==> config.mk <==
export PLATFORM = asap7
export DESIGN_NAME = gray_rx_decoder
export DESIGN_NICKNAME = d
export VERILOG_FILES = /design/src/rtl/gray_pkg.sv /design/src/rtl/gray_to_bin.sv /design/src/rtl/gray_rx_decoder.sv
export SDC_FILE = /design/constraint.sdc
export NUM_CORES = 1
export LEC_CHECK = 0
export BUFFER_PORTS_ARGS = -buffer_cell BUFx2_ASAP7_75t_R
export CAP_MARGIN = 20
export CORE_MARGIN = 1
export CORE_UTILIZATION = 50
export CORNER = TC
export CTS_BUF_LIST = BUFx4_ASAP7_75t_R BUFx8_ASAP7_75t_R
export DETAILED_ROUTE_END_ITERATION = 10
export PLACE_DENSITY = 0.76
export SLEW_MARGIN = 20
export SYNTH_ARGS = -nofsm -noshare
export SYNTH_HDL_FRONTEND = slang
export SYNTH_SLANG_ARGS = --single-unit
==> constraint.sdc <==
# times in ps, capacitances in fF
create_clock -name clk -period 395 [get_ports clk]
set_input_delay 19.75 -clock clk [delete_from_list [all_inputs] [get_ports clk]]
set_output_delay 19.75 -clock clk [all_outputs]
set_load 2 [all_outputs]
==> src/rtl/gray_pkg.sv <==
// Shared definitions for the gray-code receive blocks: FSM state encoding,
// default count width and a reference gray-to-binary conversion.
package gray_pkg;

  localparam int GRAY_WIDTH = 4;

  typedef enum logic [1:0] {
    UNLOCKED = 2'd0,
    LOCKED   = 2'd1,
    FAULT    = 2'd2
  } gray_state_t;

  // Binary bit i is the XOR of all gray bits at and above i.
  function automatic logic [GRAY_WIDTH-1:0] gray2bin(input logic [GRAY_WIDTH-1:0] g);
    logic [GRAY_WIDTH-1:0] b;
    b = g;
    for (int i = GRAY_WIDTH - 2; i >= 0; i--) begin
      b[i] = b[i+1] ^ g[i];
    end
    return b;
  endfunction

endpackage

==> src/rtl/gray_to_bin.sv <==
// Combinational gray-to-binary converter of arbitrary width.
module gray_to_bin #(
  parameter int WIDTH = 4
) (
  input  logic [WIDTH-1:0] gray,
  output logic [WIDTH-1:0] bin
);

  // Prefix XOR running from the MSB down.
  always_comb begin
    bin = gray;
    for (int i = WIDTH - 2; i >= 0; i--) begin
      bin[i] = bin[i+1] ^ gray[i];
    end
  end

endmodule

==> src/rtl/gray_rx_decoder.sv <==
// Receives a gray-coded count stream, converts it to binary and classifies
// each step as stall, +1 (with wrap) or illegal, with a saturating error count.
module gray_rx_decoder
  import gray_pkg::*;
#(
  parameter int WIDTH = GRAY_WIDTH,
  parameter int ERRW  = 8
) (
  input  logic             clk,
  input  logic             reset,
  input  logic [WIDTH-1:0] gray_in,
  input  logic             gray_valid,
  input  logic             clear_err,
  output logic [WIDTH-1:0] bin_out,
  output logic             bin_valid,
  output logic             step_ok,
  output logic             wrap,
  output logic             stall,
  output logic             step_err,
  output logic             locked,
  output logic [ERRW-1:0]  err_count
);

  gray_state_t      state_r;
  logic [WIDTH-1:0] prev_bin_r;
  logic [WIDTH-1:0] new_bin_s;
  logic [WIDTH-1:0] delta_s;

  gray_to_bin #(.WIDTH(WIDTH)) u_conv (
    .gray (gray_in),
    .bin  (new_bin_s)
  );

  // Modular difference; wraps naturally at WIDTH bits.
  assign delta_s = new_bin_s - prev_bin_r;

  // Lock/classify FSM with registered pulses, level and error counter.
  always_ff @(posedge clk or negedge reset) begin
    if (!reset) begin
      state_r    <= UNLOCKED;
      prev_bin_r <= {WIDTH{1'b0}};
      bin_out    <= {WIDTH{1'b0}};
      bin_valid  <= 1'b0;
      step_ok    <= 1'b0;
      wrap       <= 1'b0;
      stall      <= 1'b0;
      step_err   <= 1'b0;
      locked     <= 1'b0;
      err_count  <= {ERRW{1'b0}};
    end else begin
      bin_valid <= 1'b0;
      step_ok   <= 1'b0;
      wrap      <= 1'b0;
      stall     <= 1'b0;
      step_err  <= 1'b0;
      if (gray_valid) begin
        bin_out    <= new_bin_s;
        prev_bin_r <= new_bin_s;
        bin_valid  <= 1'b1;
      end else begin
        prev_bin_r <= prev_bin_r;
      end
      if (clear_err) begin
        // A sample arriving with the clear becomes the new lock point.
        err_count <= {ERRW{1'b0}};
        state_r   <= gray_valid ? LOCKED : UNLOCKED;
        locked    <= gray_valid;
      end else if (gray_valid) begin
        case (state_r)
          UNLOCKED: begin
            state_r <= LOCKED;
            locked  <= 1'b1;
          end
          LOCKED: begin
            if (delta_s == {WIDTH{1'b0}}) begin
              stall <= 1'b1;
            end else if (delta_s == WIDTH'(1)) begin
              step_ok <= 1'b1;
              wrap    <= (prev_bin_r == {WIDTH{1'b1}});
            end else begin
              step_err <= 1'b1;
              state_r  <= FAULT;
              locked   <= 1'b0;
              if (err_count != {ERRW{1'b1}}) begin
                err_count <= err_count + ERRW'(1);
              end else begin
                err_count <= err_count;
              end
            end
          end
          FAULT: begin
            state_r <= FAULT;
            locked  <= 1'b0;
          end
          default: begin
            state_r <= UNLOCKED;
            locked  <= 1'b0;
          end
        endcase
      end else begin
        state_r <= state_r;
      end
    end
  end

endmodule
==> asap7_excerpts/config.mk <==
# From asap7/config.mk (excerpt)
# The design's config.mk overrides what is set with ?=.
export DONT_USE_CELLS          = *x1p*_ASAP7* *xp*_ASAP7*
export DONT_USE_CELLS          += SDF* ICG*
export IO_PLACER_H             ?= M4
export IO_PLACER_V             ?= M5
export PLACE_DENSITY ?= 0.60
export MIN_ROUTING_LAYER       ?= M2
export MIN_CLK_ROUTING_LAYER   ?= M4
export MAX_ROUTING_LAYER       ?= M7
==> asap7_excerpts/tech.lef <==
# From asap7/lef/asap7_tech_1x_201209.lef (excerpt)
LAYER M1
  TYPE ROUTING ;
  DIRECTION VERTICAL ;
  PITCH 0.036 ;
  WIDTH 0.018 ;
END M1
LAYER M2
  TYPE ROUTING ;
  DIRECTION HORIZONTAL ;
  WIDTH 0.018 ;
  PITCH 0.045 0.036 ;
END M2
LAYER M3
  TYPE ROUTING ;
  DIRECTION VERTICAL ;
  PITCH 0.036 ;
  WIDTH 0.018 ;
END M3
LAYER M4
  TYPE ROUTING ;
  DIRECTION HORIZONTAL ;
  PITCH 0.048 ;
  WIDTH 0.024 ;
END M4
LAYER M5
  TYPE ROUTING ;
  DIRECTION VERTICAL ;
  PITCH 0.048 ;
  WIDTH 0.024 ;
END M5
LAYER M6
  TYPE ROUTING ;
  DIRECTION HORIZONTAL ;
  PITCH 0.064 ;
  WIDTH 0.032 ;
END M6
LAYER M7
  TYPE ROUTING ;
  DIRECTION VERTICAL ;
  PITCH 0.064 ;
  WIDTH 0.032 ;
  TYPE ROUTING ;
  DIRECTION VERTICAL ;
END M7
# From asap7/lef/asap7sc7p5t_28_R_1x_220121a.lef (excerpt)
SITE asap7sc7p5t
  CLASS CORE ;
  SIZE 0.054 BY 0.270 ;
END asap7sc7p5t
==> asap7_excerpts/setRC.tcl <==
# From asap7/setRC.tcl (excerpt)
# kohm/um and fF/um, for estimates until the routed wires are extracted.
set_layer_rc -layer M2 -resistance 4.62311E-02 -capacitance 1.84542E-01
set_layer_rc -layer M3 -resistance 3.63251E-02 -capacitance 1.53955E-01
set_layer_rc -layer M4 -resistance 2.03083E-02 -capacitance 1.89434E-01
set_layer_rc -layer M5 -resistance 1.93005E-02 -capacitance 1.71593E-01
set_layer_rc -layer M6 -resistance 1.18619E-02 -capacitance 1.76146E-01
set_layer_rc -layer M7 -resistance 1.25311E-02 -capacitance 1.47030E-01
set_wire_rc -signal -resistance 3.23151E-02 -capacitance 1.73323E-01
set_wire_rc -clock -resistance 5.13971E-02 -capacitance 1.44549E-01
==> asap7_excerpts/cells.lib <==
/* An excerpt, not the whole library; the values are those that the flow read. Cells: for some kinds
   of gate, the type with the most total area after synthesis of run 1. It also covers part of the
   worst setup path after layout of run 1. Some of that path's arcs have their delay table, with
   only the index points near the path's slews and loads. Of an arc's conditions, only those that
   set its delay on the path are kept. Units and nominal conditions, the same in each file, are
   given once. Other cells, attributes and tables are omitted. */
/* asap7/lib/NLDM/asap7sc7p5t_AO_RVT_TT_nldm_211120.lib.gz */
library (asap7sc7p5t_AO_RVT_TT_nldm_211120) {
  delay_model : table_lookup;
  capacitive_load_unit (1,ff);
  leakage_power_unit : "1pW";
  time_unit : "1ps";
  voltage_unit : "1V";
  nom_temperature : 25;
  nom_voltage : 0.7;
  operating_conditions (PVT_0P7V_25C) {
    process : 1;
    temperature : 25;
    voltage : 0.7;
  }
  lu_table_template (delay_template_7x7_x1) {
    variable_1 : input_net_transition;
    variable_2 : total_output_net_capacitance;
  }
  cell (AO31x2_ASAP7_75t_R) {
    area : 0.23328;
    pin (Y) {
      direction : output;
      function : "(A1 * A2 * A3) + (B)";
      timing () {
        related_pin : "A3";
        timing_sense : positive_unate;
        timing_type : combinational;
        cell_rise (delay_template_7x7_x1) {
          index_1 ("20, 40");
          index_2 ("5.76, 11.52, 23.04");
          values ( \
            "34.0401, 45.8299, 68.8185", \
            "37.028, 48.873, 71.8658" \
          );
        }
      }
    }
    pin (A1) {
      direction : input;
      capacitance : 1.10756;
    }
    pin (A2) {
      direction : input;
      capacitance : 1.03094;
    }
    pin (A3) {
      direction : input;
      capacitance : 1.02065;
    }
    pin (B) {
      direction : input;
      capacitance : 0.911775;
    }
  }
}
/* asap7/lib/NLDM/asap7sc7p5t_INVBUF_RVT_TT_nldm_220122.lib.gz */
library (asap7sc7p5t_INVBUF_RVT_TT_nldm_211120) {
  lu_table_template (delay_template_7x7_x1) {
    variable_1 : input_net_transition;
    variable_2 : total_output_net_capacitance;
  }
  cell (INVx1_ASAP7_75t_R) {
    area : 0.04374;
    leakage_power () {
      value : 51.1588;
    }
    pin (Y) {
      direction : output;
      function : "!A";
      timing () {
        related_pin : "A";
        timing_sense : negative_unate;
        timing_type : combinational;
        cell_rise (delay_template_7x7_x1) {
          index_1 ("10, 20, 40, 80");
          index_2 ("1.44, 2.88");
          values ( \
            "11.6159, 17.3129", \
            "15.2686, 21.1646", \
            "20.6986, 28.2361", \
            "28.1233, 38.7407" \
          );
        }
      }
    }
    pin (A) {
      direction : input;
      capacitance : 0.619928;
    }
  }
}
/* asap7/lib/NLDM/asap7sc7p5t_SEQ_RVT_TT_nldm_220123.lib */
library (asap7sc7p5t_SEQ_RVT_TT_nldm_220123) {
  lu_table_template (delay_template_7x7) {
    variable_1 : input_net_transition;
    variable_2 : total_output_net_capacitance;
  }
  cell (DFFASRHQNx1_ASAP7_75t_R) {
    area : 0.37908;
    leakage_power () {
      value : 288.555;
    }
    pin (QN) {
      direction : output;
      function : "IQN";
      timing () {
        related_pin : "CLK";
        timing_sense : non_unate;
        timing_type : rising_edge;
        cell_fall (delay_template_7x7) {
          index_1 ("20, 40");
          index_2 ("1.44, 2.88, 5.76");
          values ( \
            "63.2169, 72.3062, 85.7377", \
            "68.8819, 77.9739, 91.4094" \
          );
        }
      }
    }
    pin (CLK) {
      direction : input;
      capacitance : 0.462899;
    }
    pin (D) {
      direction : input;
      capacitance : 0.561679;
    }
    pin (RESETN) {
      direction : input;
      capacitance : 0.73979;
    }
    pin (SETN) {
      direction : input;
      capacitance : 1.07945;
    }
    ff (IQN,IQNN) {
      clear : "!SETN";
      clocked_on : "CLK";
      next_state : "!D";
      preset : "!RESETN";
    }
  }
}
/* asap7/lib/NLDM/asap7sc7p5t_SIMPLE_RVT_TT_nldm_211120.lib.gz */
library (asap7sc7p5t_SIMPLE_RVT_TT_nldm_211120) {
  lu_table_template (delay_template_7x7_x1) {
    variable_1 : input_net_transition;
    variable_2 : total_output_net_capacitance;
  }
  cell (AND3x1_ASAP7_75t_R) {
    area : 0.08748;
    pin (Y) {
      direction : output;
      function : "(A * B * C)";
      timing () {
        related_pin : "B";
        timing_sense : positive_unate;
        timing_type : combinational;
        cell_rise (delay_template_7x7_x1) {
          index_1 ("5, 10, 20");
          index_2 ("0.72, 1.44, 2.88");
          values ( \
            "22.9573, 26.7061, 33.1734", \
            "24.1001, 27.8392, 34.2918", \
            "26.3619, 30.0796, 36.5231" \
          );
        }
      }
    }
    pin (A) {
      direction : input;
      capacitance : 0.589755;
    }
    pin (B) {
      direction : input;
      capacitance : 0.553015;
    }
    pin (C) {
      direction : input;
      capacitance : 0.55229;
    }
  }
  cell (FAx1_ASAP7_75t_R) {
    area : 0.20412;
    pin (CON) {
      direction : output;
      function : "(!A * !B) + (!A * !CI) + (!B * !CI)";
      timing () {
        related_pin : "CI";
        timing_sense : negative_unate;
        timing_type : combinational;
        when : "(!A * B)";
        cell_rise (delay_template_7x7_x1) {
          index_1 ("10, 20");
          index_2 ("0.72, 1.44");
          values ( \
            "20.0723, 25.8776", \
            "23.0903, 28.9828" \
          );
        }
      }
    }
    pin (SN) {
      direction : output;
      function : "(A * B * !CI) + (A * !B * CI) + (!A * B * CI) + (!A * !B * !CI)";
    }
    pin (A) {
      direction : input;
      capacitance : 1.82696;
    }
    pin (B) {
      direction : input;
      capacitance : 1.99671;
    }
    pin (CI) {
      direction : input;
      capacitance : 1.49446;
    }
  }
  cell (NAND2x1_ASAP7_75t_R) {
    area : 0.08748;
    pin (Y) {
      direction : output;
      function : "(!A) + (!B)";
      timing () {
        related_pin : "A";
        timing_sense : negative_unate;
        timing_type : combinational;
        cell_fall (delay_template_7x7_x1) {
          index_1 ("20, 40");
          index_2 ("1.44, 2.88");
          values ( \
            "13.1409, 17.5877", \
            "16.3091, 21.5071" \
          );
        }
      }
    }
    pin (A) {
      direction : input;
      capacitance : 0.990183;
    }
    pin (B) {
      direction : input;
      capacitance : 0.990331;
    }
  }
  cell (OR3x1_ASAP7_75t_R) {
    area : 0.08748;
    leakage_power () {
      value : 98.7865;
    }
    pin (Y) {
      direction : output;
      function : "(A) + (B) + (C)";
    }
    pin (A) {
      direction : input;
      capacitance : 0.591509;
    }
    pin (B) {
      direction : input;
      capacitance : 0.553062;
    }
    pin (C) {
      direction : input;
      capacitance : 0.553348;
    }
  }
  cell (XNOR2x2_ASAP7_75t_R) {
    area : 0.16038;
    leakage_power () {
      value : 236.537;
    }
    pin (Y) {
      direction : output;
      function : "(A * B) + (!A * !B)";
      timing () {
        related_pin : "A";
        timing_sense : negative_unate;
        timing_type : combinational;
        when : "!B";
        cell_fall (delay_template_7x7_x1) {
          index_1 ("40, 80, 160");
          index_2 ("1.44, 2.88");
          values ( \
            "43.2003, 46.8208", \
            "49.7252, 53.332", \
            "58.8622, 62.4794" \
          );
        }
      }
    }
    pin (A) {
      direction : input;
      capacitance : 0.972655;
    }
    pin (B) {
      direction : input;
      capacitance : 0.940348;
    }
  }
}
---- Cells and area after synthesis of run 1, for the excerpt's cell types ----
cells by type
  cell type         number  area (um2)
  DFFASRHQNx1       19      7.203
  XNOR2x2           8       1.283
  INVx1             22      0.962
  OR3x1             10      0.875
  NAND2x1           9       0.787
  AND3x1            8       0.700
  AO31x2            1       0.233
  FAx1              1       0.204
  other types (24)  46      5.147
  all cells         124     17.394

---- Worst setup path after layout of run 1, arc by arc ----
With extracted wires. A load is pins plus wire; the timer also models wire resistance, so a delay can differ from the table's value at that load.
launch
  path kind ............................... register to register
  clock arrival at the launching flip-flop .. 50.7 ps
arcs
  cell type    arc        transitions   input wire delay (ps)  slew at the input (ps)  fanout  output load (fF)  cell delay (ps)  arrival at the output (ps)
  DFFASRHQNx1  CLK -> QN  rise -> fall  0.0                    20.7                    2       2.52              70.1             120.7
  INVx2        A -> Y     fall -> rise  0.3                    36.2                    6       4.80              23.6             144.6
  NAND2x1      A -> Y     rise -> fall  0.9                    30.7                    1       1.59              15.3             160.8
  FAx1         CI -> CON  fall -> rise  0.1                    17.5                    1       1.22              26.4             187.2
  XNOR2x2      A -> Y     rise -> fall  0.1                    48.9                    1       0.94              43.4             230.7
  XNOR2x2      B -> Y     fall -> rise  0.1                    10.4                    2       1.55              30.1             260.9
  NAND2x1      B -> Y     rise -> fall  0.1                    12.9                    3       2.54              14.3             275.3
  INVx1        A -> Y     fall -> rise  0.3                    25.4                    2       1.76              18.1             293.6
  AO31x2       A3 -> Y    rise -> rise  0.1                    21.9                    10      7.94              37.7             331.5
  OR3x1        C -> Y     rise -> rise  1.6                    43.2                    1       0.70              24.0             357.1
  AND3x1       B -> Y     rise -> rise  0.1                    10.4                    1       0.99              25.6             382.8
end of the path
  arrival ................................. 382.9 ps
  required time ........................... 429.3 ps
  path slack .............................. 46.4 ps

==> metrics.txt, run 1 <==
CP Launch Type flop; Initial Util 52.6%; num rows 21; crit end category flop; most frequent cells in the layout BUFx2, INVx1, DFFASRHQNx1, TIEHIx1, OR3x1; post-synthesis cell type count 32; max_slew headroom 74.4%; Seq cells post-synth 19; first-pass GRT wire length 505 um; CTS tree done; Avg Inst Size Synth 0.140 um2; top_reg_cell synth DFFASRHQNx1; global route overflow 0; DRC viols 0; clock transition at the registers of the reported paths 21 ps; area of the core 33.1 um2; M4 WL 38 um; yosys warns 1; Finished Cell Area 21.9 um2; post-route clock skew 2.47 ps; worst-case clock buffer depth 2; die area 62.4 um2; htree depth 1; fin util 66.2%; M3 routed WL 152 um; PortBufs 25; Final Max Slew Viols 0; Clock Latency Late Sink 51 ps; Tot Pwr 0.145 mW; crit-path max FO 10; largest net degree at the start of global routing 20; worst path cell trace INVx2 > NAND2x1 > FAx1 > XNOR2x2 > XNOR2x2 > NAND2x1 > INVx1 > AO31x2 > OR3x1 > AND3x1; status finished, final reports clean; peak supply drop 4.22 mV; synthesized cell area 17.4 um2; hold crit path type primary input to flop; asr flop ratio synth 100%; CP top delay family simple AND/OR/NAND/NOR gates; Max Cap Violations 0; Area growth syn-to-layout 25.8%; CP arrival 383 ps; All-Layer GR Usage 6.52%; antenna cells 0; Iter 0 DRT Violations 12; CTS buffer count 3; non-filler cells, final 217; Buf/Inv on CP 2; pre-CTS worst setup slack 6.79 ps; Die Wd 7.90 um; sequential cell area fraction in the yosys report 41.4%; setup ws final 46.4 ps; fmax 2870 MHz; DP Area 21.2 um2; vias in the first global route 1,232; Worst Tran Pin Value 81.9 ps; DR WL/cell 1.42 um; total clock sinks 19; Setup crit start prev_bin_r[0]; crit path time final 349 ps; Placed Cells 208; post-CTS sizing 0; DR vias 1,273; reg-to-reg startpoint prev_bin_r[0]; DP Wirelength 251 um; routability congestion estimate 0.497; Chip Height 7.90 um; PD cells 6630 nW/um2; Mapped Cells 124; io pins 26; worst path required time 429 ps; highest-delay cell along the critical path DFFASRHQNx1; hold slack 1.63 ps; WS Path Type flop to flop; Routed WL 308 um; CP peak stage delay 70 ps; Pleak 14.4 nW; vias per cell 5.87; M2 wire length 103 um; share of cells above drive strength 1 36.6%; most common cell after layout, fill and taps aside BUFx2; hold_buf cts 5; Post-CTS Setup Inserts 0; unrepaired setup endpoints after global routing false; endpoints failing setup 0; fin nets 185; CTS root buf BUFx4; Final Cycle Share 88.3%; ANT nets after route 0; setup TNS 0 ps; Pre-antenna DRT Iters 2; Final Hold Viols 0; hold path start gray_valid
[sequential cells by signal (all words and copies together), names as in the netlist]
signal	cells
wrap	1
state_r	2
prev_bin_r	4
step_ok	1
bin_valid	1
step_err	1
stall	1
err_count	8
[final timing paths]
kind	to	cells after the start	slack, ps
worst max-delay path	err_count[6]	10	46
worst max register to register	err_count[6]	10	46
worst min register to register	err_count[7]	1	63
max in group asynchronous	prev_bin_r[2]	3	367
min in group asynchronous	err_count[2]	3	5
worst min-delay path	bin_valid	2	2
[logic make-up (layout without fill, tap and decap cells)]
| logic type | Yosys count | count (layout) | synth area share [%] |
|---|---|---|---|
| compound gates | 23 | 23 | 16.1 |
| xor+xnor | 12 | 12 | 11.1 |
| fa+ha+maj | 1 | 1 | 1.17 |
| buf+inv | 25 | 58 | 6.62 |
| flops | 19 | 19 | 41.4 |
| other cells | 1 | 19 | 0.251 |
| simple gates | 43 | 43 | 23.3 |
[cell usage after synthesis, types with 3 or more instances]
master	count	share of area, %
XNOR2x2	8	7.4
AO21x1	4	2.0
NOR2x1	5	2.5
NAND2x1	9	4.5
OAI21x1	3	2.0
DFFASRHQNx1	19	41
OA21x2	5	2.9
XOR2x2	3	2.8
INVx1	22	5.5
OR3x1	10	5.0
AND3x1	8	4.0
[power by group]
part	leakage [nW]	internal [mW]	switching (mW)	total, mW
clock	0.409	0.0144	0.0173	0.0317
sequential	2.95	0.0433	0.00503	0.0483
combinational	11.0	0.0306	0.0345	0.0651
[layer usage]
metal  track usage, %  part of all wire [%]  vias up
M7                  0                     0        -
M6                  0                     0        0
M5               2.29                   4.2        0
M4               2.41                    12       16
M3               13.6                    49       80
M2               13.7                    33      687
M1                  -                     -      490
[final cells by class]
class	count	area, um2
clock buffer	3	0.306
clock inverter	1	0.0583
fill	187	11.2
inverter	24	1.08
multi-input combinational	79	9.00
sequential	19	7.20
tap	42	1.22
tie	19	0.831
timing repair buffer	30	2.19
(Power assumes the default switching activity.)
==> run 2: changes to the inputs <==
Settings changed: PLACE_DENSITY 0.76 to 0.74.
Clock period 395 ps to 353 ps, I/O delays scaled along.
==> run 2 against run 1 <==
Register-to-register slack worse by 29 ps. Final cell count rose by 4.6%. Combinational power up 23%. Largest cell class unchanged. Critical endpoint unchanged. Critical path depth stayed put. Sequential cell count unchanged.
==> metrics.txt, run 2 (synthesis gave the netlist of run 1 again) <==
status finished, final reports clean; io pins 26 (unchanged); area of the core 33.1 um2 (unchanged); num rows 21 (unchanged); Pleak 15.6 nW (+8.3%); DR vias 1,267 (-0.47%); global route overflow 0 (unchanged); peak supply drop 5.88 mV (+39%); PortBufs 25 (unchanged); Placed Cells 218 (+4.8%); Fill cells 178 (-4.8%); clock transition at the registers of the reported paths 22 ps (about the same); unrepaired setup endpoints after global routing false; worst path required time 387 ps (-42 ps); CTS tree done; Reg with most FFs err_count; hold crit path type primary input to flop; fin util 68.8% (+2.6 points); crit end category flop; CP arrival 369 ps (-13 ps); PD cells 7390 nW/um2 (+11%); die area 62.4 um2 (unchanged); Initial Util 52.6% (unchanged); Routed WL 300 um (-2.6%); Clock Latency Late Sink 51 ps (about the same); antenna cells 0 (unchanged); DP Area 22.0 um2 (+4.1%); largest net degree at the start of global routing 20 (unchanged); fin nets 195 (+5.4%); total clock sinks 19 (unchanged); fmax 2980 MHz (+4.0%); CP Launch Type flop; first-pass GRT wire length 506 um (+0.20%); Final Hold Viols 0 (unchanged); Final Cycle Share 95.0% (+6.7 points); Area growth syn-to-layout 30.8%; All-Layer GR Usage 6.36% (-0.16 points); max reg flops 8 (unchanged); htree depth 1 (unchanged); Finished Cell Area 22.8 um2 (+4.0%); most frequent cells in the layout BUFx2, INVx1, DFFASRHQNx1, TIEHIx1; worst-case clock buffer depth 2 (unchanged); CTS root buf BUFx4; post-route clock skew 2.55 ps (+0.0826 ps); Chip Height 7.90 um (unchanged); Die Wd 7.90 um (unchanged); most common cell after layout, fill and taps aside BUFx2; Worst Tran Pin Value 80.5 ps (-1.47 ps); Pre-antenna DRT Iters 3 (+1); vias per cell 5.58 (-4.9%); Iter 0 DRT Violations 24 (+12); routability congestion estimate 0.486 (-2.1%); CTS buffer count 3 (unchanged); hold_buf cts 5 (unchanged); post-CTS sizing 0 (unchanged); share of cells above drive strength 1 40.0% (+3.4 points); DP Wirelength 243 um (-3.1%); Post-CTS Setup Inserts 0 (unchanged); Largest regs err_count (8), prev_bin_r (4), state_r (2); Final Max Slew Viols 0 (unchanged); endpoints failing setup 0 (unchanged); DRC viols 0 (unchanged); Max Cap Violations 0 (unchanged); crit-path max FO 10 (unchanged); non-filler cells, final 227 (+4.6%); ANT nets after route 0 (unchanged); WS Path Type flop to flop; max_slew headroom 74.9% (+0.46 points); DR WL/cell 1.32 um (-6.9%); crit path time final 335 ps (-13.3 ps); vias in the first global route 1,224 (-0.65%)
==> run 2: path summary, 6_finish.rpt <==
check	endpoint	slack [ps]	cells past startpoint	from
max	err_count[6]	18	10	prev_bin_r[0]
min	bin_valid	0.3	2	gray_valid
max reg2reg	err_count[6]	18	10	prev_bin_r[0]
min reg2reg	err_count[7]	62	1	err_count[7]
max in group asynchronous	state_r[1]	327	3	reset
min in group asynchronous	err_count[3]	5	3	reset
==> run 2: layout make-up <==
class / count / area, um2 / area share [%]
sequential: 19 / 7.20 / 31.6
inverter: 24 / 1.08 / 4.74
clock buffer: 3 / 0.306 / 1.35
timing repair buffer: 40 / 3.06 / 13.5
multi-input combinational: 79 / 9.00 / 39.5
tap: 42 / 1.22 / 5.38
tie: 19 / 0.831 / 3.65
clock inverter: 1 / 0.0583 / 0.256
==> run 2: worst max-delay path, stage by stage, from the launching register on <==
cell	delay (ps)
DFFASRHQNx1	71
INVx2	15
NAND2x1	13
FAx1	25
XNOR2x2	43
XNOR2x2	30
NAND2x1	14
INVx1	18
AO31x2	38
OR3x1	24
AND3x1	25
==> run 2: metal layers <==
metal	global-route usage (%)	vias up	routed length, um
M1	-	510	-
M2	14.2	673	114
M3	13.3	71	147
M4	2.34	13	30
M5	1.29	0	7
M6	0	0	0
M7	0	-	0
==> run 2: power breakdown <==
part | leakage (nW) | switching, mW | internal (mW) | total (mW)
Sequential | 2.95 | 0.00424 | 0.0484 | 0.0526
Clock | 0.409 | 0.0195 | 0.0162 | 0.0356
Combinational | 12.2 | 0.0409 | 0.0391 | 0.0800
Total | 15.6 | 0.0646 | 0.104 | 0.168
==> run 2: through the flow <==
stage	setup WS, ps	hold slack [ps]	TNS (ps)	power (mW)
5_1_grt	7.67	1.05	0	0.174
2_1_floorplan	13.8	-3.51	0	0.114
6_report	17.7	0.278	0	0.168
3_5_place_dp	-7.95	31.0	-12.5	0.133
4_1_cts	18.5	0.00824	0	0.169
3_3_place_gp	-0.459	31.4	-0.459	0.132
